File: src/rtl/dsc_cache_rd_ctrl.sv
// Descriptor cache read controller: credit-limited SRAM reads into a show-ahead response FIFO.
// Optional ECC flag tracking and counters are enabled with `define DSC_RD_CTRL_ECC_EN.
module dsc_cache_rd_ctrl #(
  parameter int WIDTH      = 128,
  parameter int ADDR_WIDTH = 7,
  parameter int RD_LATENCY = 2,
  parameter int BUF_DEPTH  = 4
) (
  input  logic                              CLOCK,
  input  logic                              RESET,
  input  logic                              REQ_VALID,
  output logic                              REQ_READY,
  input  logic [ADDR_WIDTH-1:0]             REQ_ADDR,
  output logic                              REN,
  output logic [ADDR_WIDTH-1:0]             RADDR,
  input  logic [WIDTH-1:0]                  RDATA,
`ifdef DSC_RD_CTRL_ECC_EN
  input  logic                              SB_CORRECT,
  input  logic                              DB_DETECT,
`endif
  output logic                              RSP_VALID,
  input  logic                              RSP_READY,
  output logic [WIDTH-1:0]                  RSP_DATA,
  output logic [$clog2(BUF_DEPTH+1)-1:0]    OUTSTANDING,
`ifdef DSC_RD_CTRL_ECC_EN
  output logic                              RSP_SBE,
  output logic                              RSP_DBE,
  output logic [15:0]                       SBE_COUNT,
  output logic [15:0]                       DBE_COUNT,
`endif
  output logic                              BUSY
);

  localparam int OW = $clog2(BUF_DEPTH + 1);
  localparam int PW = (BUF_DEPTH > 1) ? $clog2(BUF_DEPTH) : 1;
`ifdef DSC_RD_CTRL_ECC_EN
  localparam int EW = WIDTH + 2;
`else
  localparam int EW = WIDTH;
`endif
  localparam logic [OW-1:0] DEPTH_C = OW'(BUF_DEPTH);
  localparam logic [PW-1:0] LAST_C  = PW'(BUF_DEPTH - 1);

  logic [RD_LATENCY-1:0] pipe_q, pipe_d;
  logic [OW-1:0]         outst_q, outst_d;
  logic [OW-1:0]         level_q, level_d;
  logic [PW-1:0]         wr_ptr_q, wr_ptr_d;
  logic [PW-1:0]         rd_ptr_q, rd_ptr_d;
  logic [EW-1:0]         mem_q [BUF_DEPTH];
  logic [EW-1:0]         wr_entry;
  logic [EW-1:0]         head;
  logic                  accept, capture, pop;

  // Credits cover both the latency pipe and the FIFO, so a capture always finds a free slot.
  assign REQ_READY   = (outst_q < DEPTH_C) & ~RESET;
  assign accept      = REQ_VALID & REQ_READY;
  assign REN         = accept;
  assign RADDR       = REQ_ADDR;
  assign capture     = pipe_q[RD_LATENCY-1];
  assign RSP_VALID   = (level_q != '0);
  assign pop         = RSP_VALID & RSP_READY;
  assign head        = mem_q[rd_ptr_q];
  assign RSP_DATA    = RSP_VALID ? head[WIDTH-1:0] : '0;
  assign OUTSTANDING = outst_q;
  assign BUSY        = (outst_q != '0);

`ifdef DSC_RD_CTRL_ECC_EN
  assign wr_entry = {SB_CORRECT, DB_DETECT, RDATA};
  assign RSP_SBE  = RSP_VALID & head[WIDTH+1];
  assign RSP_DBE  = RSP_VALID & head[WIDTH];
`else
  assign wr_entry = RDATA;
`endif

  always_comb begin
    pipe_d   = RD_LATENCY'({pipe_q, accept});
    outst_d  = outst_q;
    level_d  = level_q;
    wr_ptr_d = wr_ptr_q;
    rd_ptr_d = rd_ptr_q;
    case ({accept, pop})
      2'b10:   outst_d = outst_q + OW'(1);
      2'b01:   outst_d = outst_q - OW'(1);
      default: outst_d = outst_q;
    endcase
    case ({capture, pop})
      2'b10:   level_d = level_q + OW'(1);
      2'b01:   level_d = level_q - OW'(1);
      default: level_d = level_q;
    endcase
    if (capture) wr_ptr_d = (wr_ptr_q == LAST_C) ? '0 : wr_ptr_q + PW'(1);
    if (pop)     rd_ptr_d = (rd_ptr_q == LAST_C) ? '0 : rd_ptr_q + PW'(1);
  end

  always_ff @(posedge CLOCK or posedge RESET) begin
    if (RESET) begin
      pipe_q   <= '0;
      outst_q  <= '0;
      level_q  <= '0;
      wr_ptr_q <= '0;
      rd_ptr_q <= '0;
    end else begin
      pipe_q   <= pipe_d;
      outst_q  <= outst_d;
      level_q  <= level_d;
      wr_ptr_q <= wr_ptr_d;
      rd_ptr_q <= rd_ptr_d;
    end
  end

  // Storage carries no reset; validity comes entirely from level_q.
  always_ff @(posedge CLOCK) begin
    if (capture) mem_q[wr_ptr_q] <= wr_entry;
  end

`ifdef DSC_RD_CTRL_ECC_EN
  logic [15:0] sbe_cnt_q, dbe_cnt_q;

  always_ff @(posedge CLOCK or posedge RESET) begin
    if (RESET) begin
      sbe_cnt_q <= '0;
      dbe_cnt_q <= '0;
    end else begin
      if (pop && head[WIDTH+1] && (sbe_cnt_q != 16'hFFFF)) sbe_cnt_q <= sbe_cnt_q + 16'd1;
      if (pop && head[WIDTH]   && (dbe_cnt_q != 16'hFFFF)) dbe_cnt_q <= dbe_cnt_q + 16'd1;
    end
  end

  assign SBE_COUNT = sbe_cnt_q;
  assign DBE_COUNT = dbe_cnt_q;
`endif

endmodule
File: config.mk
export PLATFORM = asap7
export DESIGN_NAME = dsc_cache_rd_ctrl
export DESIGN_NICKNAME = d
export VERILOG_FILES = /design/src/rtl/dsc_cache_rd_ctrl.sv
export SDC_FILE = /design/constraint.sdc
export NUM_CORES = 1
export LEC_CHECK = 0
export ABC_AREA = 1
export BUFFER_PORTS_ARGS = -buffer_cell BUFx2_ASAP7_75t_R
export CORE_MARGIN = 1
export CORE_UTILIZATION = 55
export CORNER = BC
export DETAILED_ROUTE_END_ITERATION = 10
export PLACE_DENSITY = 0.78
export SKIP_CTS_REPAIR_TIMING = 1
export SLEW_MARGIN = 20
export SYNTH_ARGS = -nofsm -noshare
export SYNTH_HDL_FRONTEND = slang
export SYNTH_SLANG_ARGS = --single-unit
File: constraint.sdc
# times in ps, capacitances in fF
create_clock -name CLOCK -period 325 [get_ports CLOCK]
set_input_delay 48.75 -clock CLOCK [delete_from_list [all_inputs] [get_ports CLOCK]]
set_output_delay 48.75 -clock CLOCK [all_outputs]
set_load 0.5 [all_outputs]
Yosys cells after proc, flatten, opt, wreduce, memory -nomap -nowiden
Memories as Yosys holds them, arrays and structs flattened.
Index checks and enable logic that the tools add are counted.
{"block": "totals", "output_inout_bits": 142, "in_bits": 139, "regBits": 12, "n_memories": 1, "wordCells": 34, "ram_bits": 512}
{"memory": "mem_q", "depth": 4, "word_bits": 128, "read_ports": 1, "rd_clocked_by_memory_dff": 0, "wr": 1, "line": "49", "rtl": "logic [EW-1:0] mem_q [BUF_DEPTH];"}
{"block": "op_classes", "n_reduce_logical": 4, "n_eq_ne": 6, "n_addsub": 6, "mux": 7, "n_lt_le_gt_ge": 1, "bitwise_logic": 4}
{"operator": "$mux W128", "count": 1}
{"operator": "$pmux W3 S2", "count": 2}
{"operator": "$eq A2 B2 Y1 const B", "count": 4}
{"operator": "$add A3 B1 Y3 const B", "count": 2}
{"operator": "$reduce_bool A3 Y1", "count": 2}
{"operator": "$sub A3 B1 Y3 const B", "count": 2}
{"operator": "$add A2 B1 Y2 const B", "count": 2}
{"operator": "$eq A2 B1 Y1 const B", "count": 2}
{"operator": "$mux W2", "count": 2}
{"operator": "$reduce_bool A2 Y1", "count": 2}
{"operator": "$and A1 B1 Y1", "count": 3}
{"operator": "$lt A3 B3 Y1 const B", "count": 1}
{"operator": "$mux W1", "count": 2}
{"operator": "$not A1 Y1", "count": 1}

Logic depth before layout (Yosys ltp)
Gate-level depths: netlist of the first run.
{"block": "logic_depth", "depth_word": 5, "depth_mapped": 7, "ltp_nobuf": 6}

Worst setup path after synthesis of the first run
Ideal clock, no wire load.
{"block": "synth_path", "path_kind": "reg2out", "from": "register level_q[0]", "to": "output RSP_DATA[100]", "path_buffers": 2, "t_arrival_ps": 150.9, "setup_slack_ps": 125.3, "stages_incl_launch_ff": 6, "cell_sequence": "DFFASRHQNx1 > NAND2x1 > NOR2x1 > BUFx3 > BUFx3 > AOI21x1"}
{"block": "synth_via", "elab_chain_cells": 2}
{"element": "from (decl)", "line": "46", "rtl": "logic [OW-1:0] level_q, level_d;"}
{"element": "from (signal assigned)", "line": "105", "rtl": "level_q <= level_d;"}
{"element": "$reduce_bool A3 Y1", "line": "60", "rtl": "assign RSP_VALID = (level_q != '0);"}
{"element": "$mux W128", "line": "63", "rtl": "assign RSP_DATA = RSP_VALID ? head[WIDTH-1:0] : '0;"}
{"element": "to (decl)", "line": "23", "rtl": "output logic [WIDTH-1:0] RSP_DATA,"}
Every way passes these cells.

Worst setup path after layout of the first run
{"block": "layout_path", "from": "register rd_ptr_q[0]", "to": "output RSP_DATA[105]"}
{"block": "layout_via", "elab_chain_cells": 2}
{"element": "from (decl)", "line": "48", "rtl": "logic [PW-1:0] rd_ptr_q, rd_ptr_d;"}
{"element": "from (signal assigned)", "line": "107", "rtl": "rd_ptr_q <= rd_ptr_d;"}
{"element": "$mem_v2 Z4 W128"}
{"element": "$mux W128", "line": "63"}
Every way passes these cells.

==> flow_metrics.tcl, run 1 <==
set metrics [dict create \
    status "finished, final reports clean" \
    postSynthCellCount 2472 \
    post-route-min-period_ps 323 \
    m2_length_mm 2.77 \
    slowest_delay_ps 43 \
    grt_pass1_vias 21000 \
    period_share 0.993 \
    diodes 0 \
    clk_latency_ps 75 \
    worst-r2r-setup-slack_ps 68 \
    crit_required_ps 276 \
    vias 24200 \
    ys_ff_latch 524 \
    wl_per_cell_um 2.34 \
    ys_seq_area_frac 0.451 \
    setup_viol 0 \
    worst_path_max_delay_cell "DFFASRHQNx1" \
    wirelength_mm 7.26 \
    area_growth_pct 13.0 \
    leakagePower_nw 224 \
    clkSinkCount 524 \
    whs_ps 2.24 \
    die_w_um 26.9 \
    dr.pass1.iters 4 \
    crit_path_end_kind "output pin" \
    cts_tree "built" \
    drive_above_1_share 0.416 \
    yosys_warnings 1 \
    rr_endpoint "mem_q[2][11]$_DFFE_PP_" \
    cts_made_buffers 27 \
    worst_r2r_path_depth 6 \
    nets 3048 \
    fp.dieH_um 26.9 \
    path_cells "BUFx6f, BUFx12f, BUFx12f, AO21x1, AO21x1, AOI21x1, BUFx2" \
    p_total_mw 14.8 \
    slew_headroom 0.591 \
    m4_length_um 793 \
    start_util 0.559 \
    clk_pin_slew_worst_paths_ps 14 \
    preCtsSetupSlack_ps 59.2 \
    min_path_type "in2reg" \
    synth_top_cell_area_share 0.438 \
    port_buffers 266 \
    crit_buf_inv 4 \
    nFillCells 2904 \
    holdPathEnd "mem_q[1][113]$_DFFE_PP_" \
    htree_levels 1 \
    drv_cap 0 \
    netlist_area_um2 341 \
    startpoint_type "register" \
    route.m3.wl_mm 3.51 \
    grt_setup_unrepaired "yes" \
    regToRegStartpoint "pipe_q[1]$_DFF_PP0_" \
    worstPathArrival_ps 274 \
    grt_pass1_wl_mm 10.8 \
    drtAntennaViolNets 0 \
    cts_buffer_depth 3 \
    gp_congestion 0.575 \
    drc 0 \
    clock-root-buffer "BUFx8" \
    die_area_um2 724 \
    peakVddDrop_mv 10.8 \
    finalHoldViolCount 0 \
    rows 91 \
    critPathMaxFanout 49 \
    hp-start "RDATA[113]" \
    io_pins 281 \
    synth_area_leaders "DFFHQNx1, OA21x2, AO21x1" \
    hpwlAfterDp_mm 4.50 \
    finClkSkew_ps 7.66 \
    yosysTopAreaCell "DFFHQNx1" \
    tightestPinTransition_ps 131 \
    vias_per_cell 7.78 \
    crit_type "reg2out" \
    min_path_cells 3 \
    avgSynthCellArea_um2 0.138 \
    overflow 0 \
    power_density_nw_per_um2 38400 \
    cp_top_family "buffers and inverters" \
    grt_max_degree 78 \
    fin_ws_ps 2.18 \
    fmax_mhz 3100 \
    grtUsageTotal 0.110 \
    core_um2 610 \
    slew_viol_final 0 \
    dr.first_iter.drc_count 434 \
    ys_types 27 \
]
## cell usage in the layout (no fill, tap or decap), types with 2 or more instances in the layout
cell	count
NOR3x1	2
OAI21x1	5
BUFx2	518
DFFHQNx1	512
AOI21x1	129
XOR2x2	8
BUFx3	57
NOR2x2	2
NAND2x2	25
BUFx4f	7
TIEHIx1	12
BUFx6f	26
BUFx4	2
NOR2x1	7
OA21x2	513
BUFx8	7
AO21x1	512
DFFASRHQNx1	12
BUFx12	5
INVx1	11
BUFx16f	25
NAND3x1	2
OR2x2	2
INVx2	2
INVx3	3
NAND2x1	502
INVx4	2
BUFx12f	7
## cell type report
class	instances	area, um^2	area share
inverters	15	0.846	0.00219
flip-flops and latches	524	154	0.399
tie cells	12	0.525	0.00136
multi-input cells	1714	164	0.426
clock inverters	6	1.09	0.00284
repair inverters	2	0.146	0.000378
clock buffers	41	10.1	0.0262
well taps	182	5.31	0.0138
repair buffers	613	49.7	0.129
## cells by family (layout without fill, tap and decap cells)
group / after synthesis / count (layout) / share of synthesized area
compound gates: 1159 / 1159 / 0.330
buf+inv: 234 / 677 / 0.0691
simple gates: 545 / 546 / 0.145
flops: 524 / 524 / 0.451
xor+xnor: 9 / 9 / 0.00423
other cells: 1 / 12 / 0.000128
## flip-flops by register name, summed over array words and instances, names as in the netlist
signal	cells
OUTSTANDING	3
level_q	3
mem_q	512
pipe_q	2
rd_ptr_q	2
wr_ptr_q	2
## synth_stat cells
library cell / number
OR2x2: 2
BUFx12f: 21
BUFx2: 113
NAND2x2: 22
NOR3x1: 2
XOR2x2: 8
INVx1: 12
DFFHQNx1: 512
BUFx4f: 5
BUFx3: 54
OR5x1: 1
OA21x2: 513
AND3x1: 1
INVx4: 1
OAI21x1: 5
TIEHIx1: 1
NAND3x1: 2
DFFASRHQNx1: 12
AO21x1: 512
AND2x4: 1
BUFx6f: 26
AOI21x1: 129
NOR3x2: 1
XNOR2x2: 1
NAND2x1: 505
NOR2x1: 8
INVx2: 2
## where the power goes
group	internal (mW)	switching, mW	leakage (nW)
combinational	4.17	3.13	137
clock	0.880	0.859	10.5
sequential	4.82	0.952	77.0
## layer usage
| metal | vias to the layer above | part of all wire | global-route usage |
|---|---|---|---|
| M6 | 0 | 0 | 0 |
| M5 | 0 | 0.026 | 0.0212 |
| M4 | 210 | 0.11 | 0.0233 |
| M3 | 1558 | 0.48 | 0.219 |
| M2 | 13200 | 0.38 | 0.273 |
| M1 | 9227 | - | - |
| M7 | - | 0 | 0 |
## worst max path at each step
stage	from	endpoint	slack [ps]	cells past startpoint
3_5_place_dp	rd_ptr_q[0]$_DFFE_PP0P_	RSP_DATA[37]	59	6
2_1_floorplan	level_q[0]$_DFFE_PP0P_	RSP_DATA[100]	125	5
5_1_grt	rd_ptr_q[0]$_DFFE_PP0P_	RSP_DATA[29]	-4	7
4_1_cts	rd_ptr_q[0]$_DFFE_PP0P_	RSP_DATA[37]	-24	6
3_3_place_gp	rd_ptr_q[0]$_DFFE_PP0P_	RSP_DATA[34]	64	6
6_report	rd_ptr_q[0]$_DFFE_PP0P_	RSP_DATA[105]	2	7
## worst min-delay path, cell delays in order
cell and delay (ps):
BUFx2 11, BUFx2 15, OA21x2 16
## per-stage QoR
step            util  instance area, um^2  setup TNS [ps]  cells
3_3_place_gp   0.578                  353               0   2794
6_report       0.632                  386               0   3109
2_1_floorplan      -                  342               0   2483
5_1_grt        0.632                  386           -46.2   3109
3_5_place_dp   0.578                  353               0   2794
4_1_cts        0.596                  364           -1439   2841
(Power assumes the default switching activity.)
==> run 2, diff against run 1 <==
Settings changed: CELL_PAD_IN_SITES_DETAIL_PLACEMENT from default to 0, CELL_PAD_IN_SITES_GLOBAL_PLACEMENT from default to 2, CORE_UTILIZATION 55 to 43, PLACE_DENSITY 0.78 to 0.88.
==> run 2 against run 1 <==
  * Maximum frequency up 0.16%
  * Die area increased by 26%
  * Final area up 1.7%
  * Register-to-register slack better by 5 ps
  * First-iteration DRC count is 13% lower
  * Clock power is 10% higher
  * Via count fell by 0.85%
  * Global-route usage down 1.7 points
  * Final cell count increased by 3.6%
  * Sequential share of layout area fell by 0.66 points
==> flow_metrics.tcl, run 2 (synthesized netlist as in run 1, its figures left out) <==
set metrics [dict create \
    status "finished, final reports clean" \
    m2_length_mm 3.21 \
    grt_pass1_wl_mm 11.1 \
    seq_area_um2 154 \
    finClkSkew_ps 9.74 \
    slowest_delay_ps 64 \
    worst_r2r_path_depth 6 \
    slew_headroom 0.559 \
    min_path_type "in2reg" \
    grt_max_degree 84 \
    multiInputGateArea_um2 164 \
    instances_no_fill 3221 \
    die_w_um 30.2 \
    dr.pass1.iters 3 \
    final_cell_mix "BUFx2, OA21x2, AO21x1, DFFHQNx1, NAND2x1" \
    crit_path_end_kind "output pin" \
    hpwlAfterDp_mm 4.70 \
    cts_buffer_depth 3 \
    nFillCells 3930 \
    largest_reg_flops 512 \
    finalHoldViolCount 0 \
    worstPathArrival_ps 274 \
    diodes 0 \
    worst-r2r-setup-slack_ps 73 \
    fp.dieH_um 30.2 \
    startpoint_type "register" \
    cpMostUsedCell "AO21x1" \
    peakVddDrop_mv 9.68 \
    dp.cells 2862 \
    cts_made_buffers 28 \
    clk_latency_ps 78 \
    die_area_um2 910 \
    gp_congestion 0.541 \
    vias 24000 \
    regMostFlops "mem_q" \
    port_buffers 266 \
    slew_viol_final 0 \
    final_common_cell "BUFx2" \
    whs_ps 3.70 \
    htree_levels 1 \
    drive_above_1_share 0.423 \
    grtUsageTotal 0.0931 \
    m4_length_um 598 \
    clk_pin_slew_worst_paths_ps 16 \
    rr_endpoint "mem_q[0][14]$_DFFE_PP_" \
    crit_type "reg2out" \
    leakagePower_nw 228 \
    clock-root-buffer "BUFx8" \
    hp-start "RDATA[81]" \
    overflow 0 \
    cts_tree "built" \
    path_cells "INVx5, BUFx4f, AO21x1, AO21x1, AOI21x1, BUFx2" \
    drtAntennaViolNets 0 \
    grt_pass1_vias 20900 \
    wirelength_mm 7.70 \
    rows 104 \
    nets 3077 \
    route.m3.wl_mm 3.72 \
    io_pins 281 \
    wl_per_cell_um 2.39 \
    drv_cap 0 \
    dr.first_iter.drc_count 378 \
    period_share 0.992 \
    drc 0 \
    worst_path_max_delay_cell "DFFASRHQNx1" \
    vias_per_cell 7.44 \
    post-route-min-period_ps 322 \
    regToRegStartpoint "pipe_q[1]$_DFF_PP0_" \
    holdPathEnd "mem_q[2][81]$_DFFE_PP_" \
    core_um2 790 \
    fmax_mhz 3100 \
    min_path_cells 3 \
    power_density_nw_per_um2 38400 \
    area_growth_pct 14.9 \
    critPathMaxFanout 30 \
    clkSinkCount 524 \
    start_util 0.432 \
    tightestPinTransition_ps 141 \
    setup_viol 0 \
    crit_required_ps 276 \
    grt_setup_unrepaired "yes" \
]
run 2: how the worst max path moves through the flow:
| stage | slack, ps | startpoint | to | cells after the start |
|---|---|---|---|---|
| 5_1_grt | -7 | rd_ptr_q[0]$_DFFE_PP0P_ | RSP_DATA[62] | 6 |
| 2_1_floorplan | 125 | level_q[0]$_DFFE_PP0P_ | RSP_DATA[100] | 5 |
| 4_1_cts | -26 | rd_ptr_q[0]$_DFFE_PP0P_ | RSP_DATA[99] | 6 |
| 3_5_place_dp | 58 | rd_ptr_q[0]$_DFFE_PP0P_ | RSP_DATA[53] | 6 |
| 3_3_place_gp | 62 | rd_ptr_q[0]$_DFFE_PP0P_ | RSP_DATA[59] | 6 |
| 6_report | 3 | rd_ptr_q[0]$_DFFE_PP0P_ | RSP_DATA[114] | 6 |
run 2: layer usage:
metal,global-route usage,vias to the layer above,part of all wire
M7,0,-,0
M6,0.000139,0,0
M5,0.0183,4,0.022
M4,0.0187,201,0.078
M3,0.187,1130,0.48
M2,0.229,13300,0.42
M1,-,9288,-
run 2: power breakdown:
group | total, mW | switching (mW) | internal (mW) | leakage, nW
logic | 7.40 | 3.16 | 4.24 | 139
registers | 5.76 | 0.942 | 4.82 | 77.0
clock network | 1.92 | 0.881 | 1.03 | 12.1
total | 15.1 | 4.98 | 10.1 | 228
run 2: worst max-delay path: cells and delay by family, from the launching register on:
family                 cells  cell delay [ps]
AOI/OAI and AO/OA          3               55
buffers and inverters      3               63
DFF                        1               64
run 2: layout make-up:
| type | count | area share |
|---|---|---|
| Sequential cell | 524 | 0.392 |
| Clock inverter | 7 | 0.00160 |
| Inverter | 15 | 0.00212 |
| Timing Repair Buffer | 641 | 0.135 |
| Tap cell | 261 | 0.0194 |
| Tie cell | 12 | 0.00134 |
| Clock buffer | 45 | 0.0301 |
| Timing Repair inverter | 3 | 0.000520 |
| Multi-Input combinational cell | 1713 | 0.418 |
run 2: metrics by stage:
| stage | area [um^2] | setup slack, ps | power (mW) | util | TNS [ps] |
|---|---|---|---|---|---|
| after floorplan | 342 | 125 | 11.6 | - | 0 |
| after global routing | 392 | -6.74 | 15.6 | 0.496 | -219 |
| after CTS | 367 | -26.1 | 14.8 | 0.464 | -2611 |
| after detailed placement | 354 | 58.1 | 12.9 | 0.448 | 0 |
| after global placement | 354 | 62.1 | 12.8 | 0.448 | 0 |
| final | 392 | 2.71 | 15.1 | 0.496 | 0 |
==> run 3, diff against run 2 <==
Settings changed: GPL_ROUTABILITY_DRIVEN from default to 0, REMOVE_ABC_BUFFERS from default to 1.
==> run 3 against run 2 <==
  * The flow now finishes with violations (negative setup slack)
  * First-iteration DRC count decreased by 18%
  * Worst setup slack worse by 4.4 ps
  * Critical path depth is 1 higher
  * Largest cell class unchanged
  * Core utilization about the same
  * Worst hold slack gained 0.11 ps
  * Global-route usage is essentially flat
  * Maximum frequency is 1.4% lower
==> flow_metrics.tcl, run 3 (synthesized netlist as in run 1, its figures left out) <==
set metrics [dict create \
    final_common_cell "OA21x2" \
    cts_buffer_depth 3 \
    fp.dieH_um 30.2 \
    grt_pass1_wl_mm 11.1 \
    hpwlAfterDp_mm 4.39 \
    dr.pass1.iters 4 \
    grt_pass1_vias 20700 \
    cts_made_buffers 29 \
    peakVddDrop_mv 12.1 \
    rr_endpoint "mem_q[0][32]$_DFFE_PP_" \
    post-route-min-period_ps 327 \
    path_cells "BUFx3, INVx6, BUFx12f, AO21x1, AO21x1, AOI21x1, BUFx3" \
    fmax_mhz 3060 \
    tightestPinTransition_ps 149 \
    clock-root-buffer "BUFx8" \
    grt_max_degree 259 \
    regMostFlops "mem_q" \
    multiInputGateArea_um2 164 \
    worst_path_max_delay_cell "DFFASRHQNx1" \
    rows 104 \
    grtUsageTotal 0.0932 \
    largest_reg_flops 512 \
    cts_tree "built" \
    wirelength_mm 7.78 \
    overflow 0 \
    preCtsSetupSlack_ps 39.3 \
    violations "negative setup slack" \
    crit_required_ps 276 \
    area_growth_pct 15.0 \
    hp-start "RDATA[25]" \
    placed_area_um2 353 \
    clkSinkCount 524 \
    finalHoldViolCount 0 \
    die_area_um2 910 \
    postLayoutCoreUtil 0.497 \
    m4_length_um 652 \
    min_path_type "in2reg" \
    critPathLaunch "rd_ptr_q[0]$_DFFE_PP0P_" \
    leakagePower_nw 229 \
    wl_per_cell_um 2.43 \
    critPathMaxFanout 37 \
    slowest_delay_ps 56 \
    crit_path_end_kind "output pin" \
    finalInstanceArea_um2 392 \
    fin_ws_ps -1.73 \
    worstSetupEndpoint "RSP_DATA[117]" \
    die_w_um 30.2 \
    status "complete, but fails checks" \
    slew_headroom 0.535 \
    crit_type "reg2out" \
    port_buffers 266 \
    clk_latency_ps 76 \
    vias_per_cell 7.56 \
    start_util 0.432 \
    final_cell_mix "OA21x2, AO21x1, DFFHQNx1" \
    worst-r2r-setup-slack_ps 57 \
    nFillCells 3931 \
    drive_above_1_share 0.418 \
    htree_levels 1 \
    m2_length_mm 3.23 \
    finClkSkew_ps 8.73 \
    drv_cap 0 \
    diodes 0 \
    drtAntennaViolNets 0 \
    startpoint_type "register" \
    regToRegStartpoint "pipe_q[1]$_DFF_PP0_" \
    power_density_nw_per_um2 38600 \
    period_share 1.01 \
    grt_setup_unrepaired "yes" \
    worstPathArrival_ps 278 \
    slew_viol_final 0 \
    io_pins 281 \
    nets 3052 \
    seq_area_um2 154 \
    core_um2 790 \
    vias 24100 \
    clk_pin_slew_worst_paths_ps 16 \
    drc 0 \
    worst_r2r_path_depth 6 \
    setup_viol 4 \
    dr.first_iter.drc_count 311 \
    route.m3.wl_mm 3.70 \
]
-- run 3: cell count changes in the layout (fill, tap and decap cells not counted), moves of 4 or more --
cell / change
INVx3: -6
BUFx3: +26
BUFx4: -4
BUFx12f: -4
BUFx2: -45
BUFx16f: +4
INVx4: +4
-- run 3: final cells by class --
| cell class | count | share of cell area |
|---|---|---|
| sequential | 524 | 0.392 |
| tie | 12 | 0.00134 |
| clock buffer | 48 | 0.0305 |
| timing repair buffer | 617 | 0.135 |
| clock inverter | 5 | 0.00186 |
| inverter | 15 | 0.00212 |
| tap | 261 | 0.0194 |
| multi-input combinational | 1713 | 0.418 |
| timing repair inverter | 1 | 0.000223 |
-- run 3: worst min path at each step --
stage	slack (ps)	endpoint	depth (start not counted)
floorplan	31	pipe_q[1]$_DFF_PP0_	1
global placement	31	pipe_q[1]$_DFF_PP0_	1
detailed placement	31	pipe_q[1]$_DFF_PP0_	1
CTS	-19	mem_q[2][110]$_DFFE_PP_	2
global route	0.002	mem_q[3][52]$_DFFE_PP_	3
finish	4	mem_q[2][25]$_DFFE_PP_	3
-- run 3: power breakdown --
| group | total (mW) | leakage [nW] | switching [mW] | internal (mW) |
|---|---|---|---|---|
| combinational | 7.49 | 140 | 3.17 | 4.32 |
| sequential | 5.75 | 77.0 | 0.936 | 4.82 |
| clock | 1.91 | 12.1 | 0.882 | 1.03 |
-- run 3: worst max-delay path: cells and delay by family, from the launching register on --
family                 cells  cell delay, ps
DFF                        1              56
buffers and inverters      4              68
AOI/OAI and AO/OA          3              56
-- run 3: through the flow --
stage               setup TNS (ps)  cells  total power, mW  hold slack [ps]
finish                       -2.92   3196             15.2             3.80
global route                  -118   3196             15.7          0.00244
CTS                          -2384   2897             14.8            -19.5
detailed placement               0   2844             12.9             31.4
global placement                 0   2844             12.8             31.4
floorplan                  -261348   2264             11.9             30.8
-- run 3: routing by layer --
layer  vias to the layer above  global-route usage  share of wire
M1                        9238                   -              -
M6                           0            0.000555        0.00026
M2                       13400               0.232           0.41
M5                           8              0.0170          0.025
M4                         204              0.0221          0.084
M3                        1289               0.183           0.48
M7                           -                   0              0
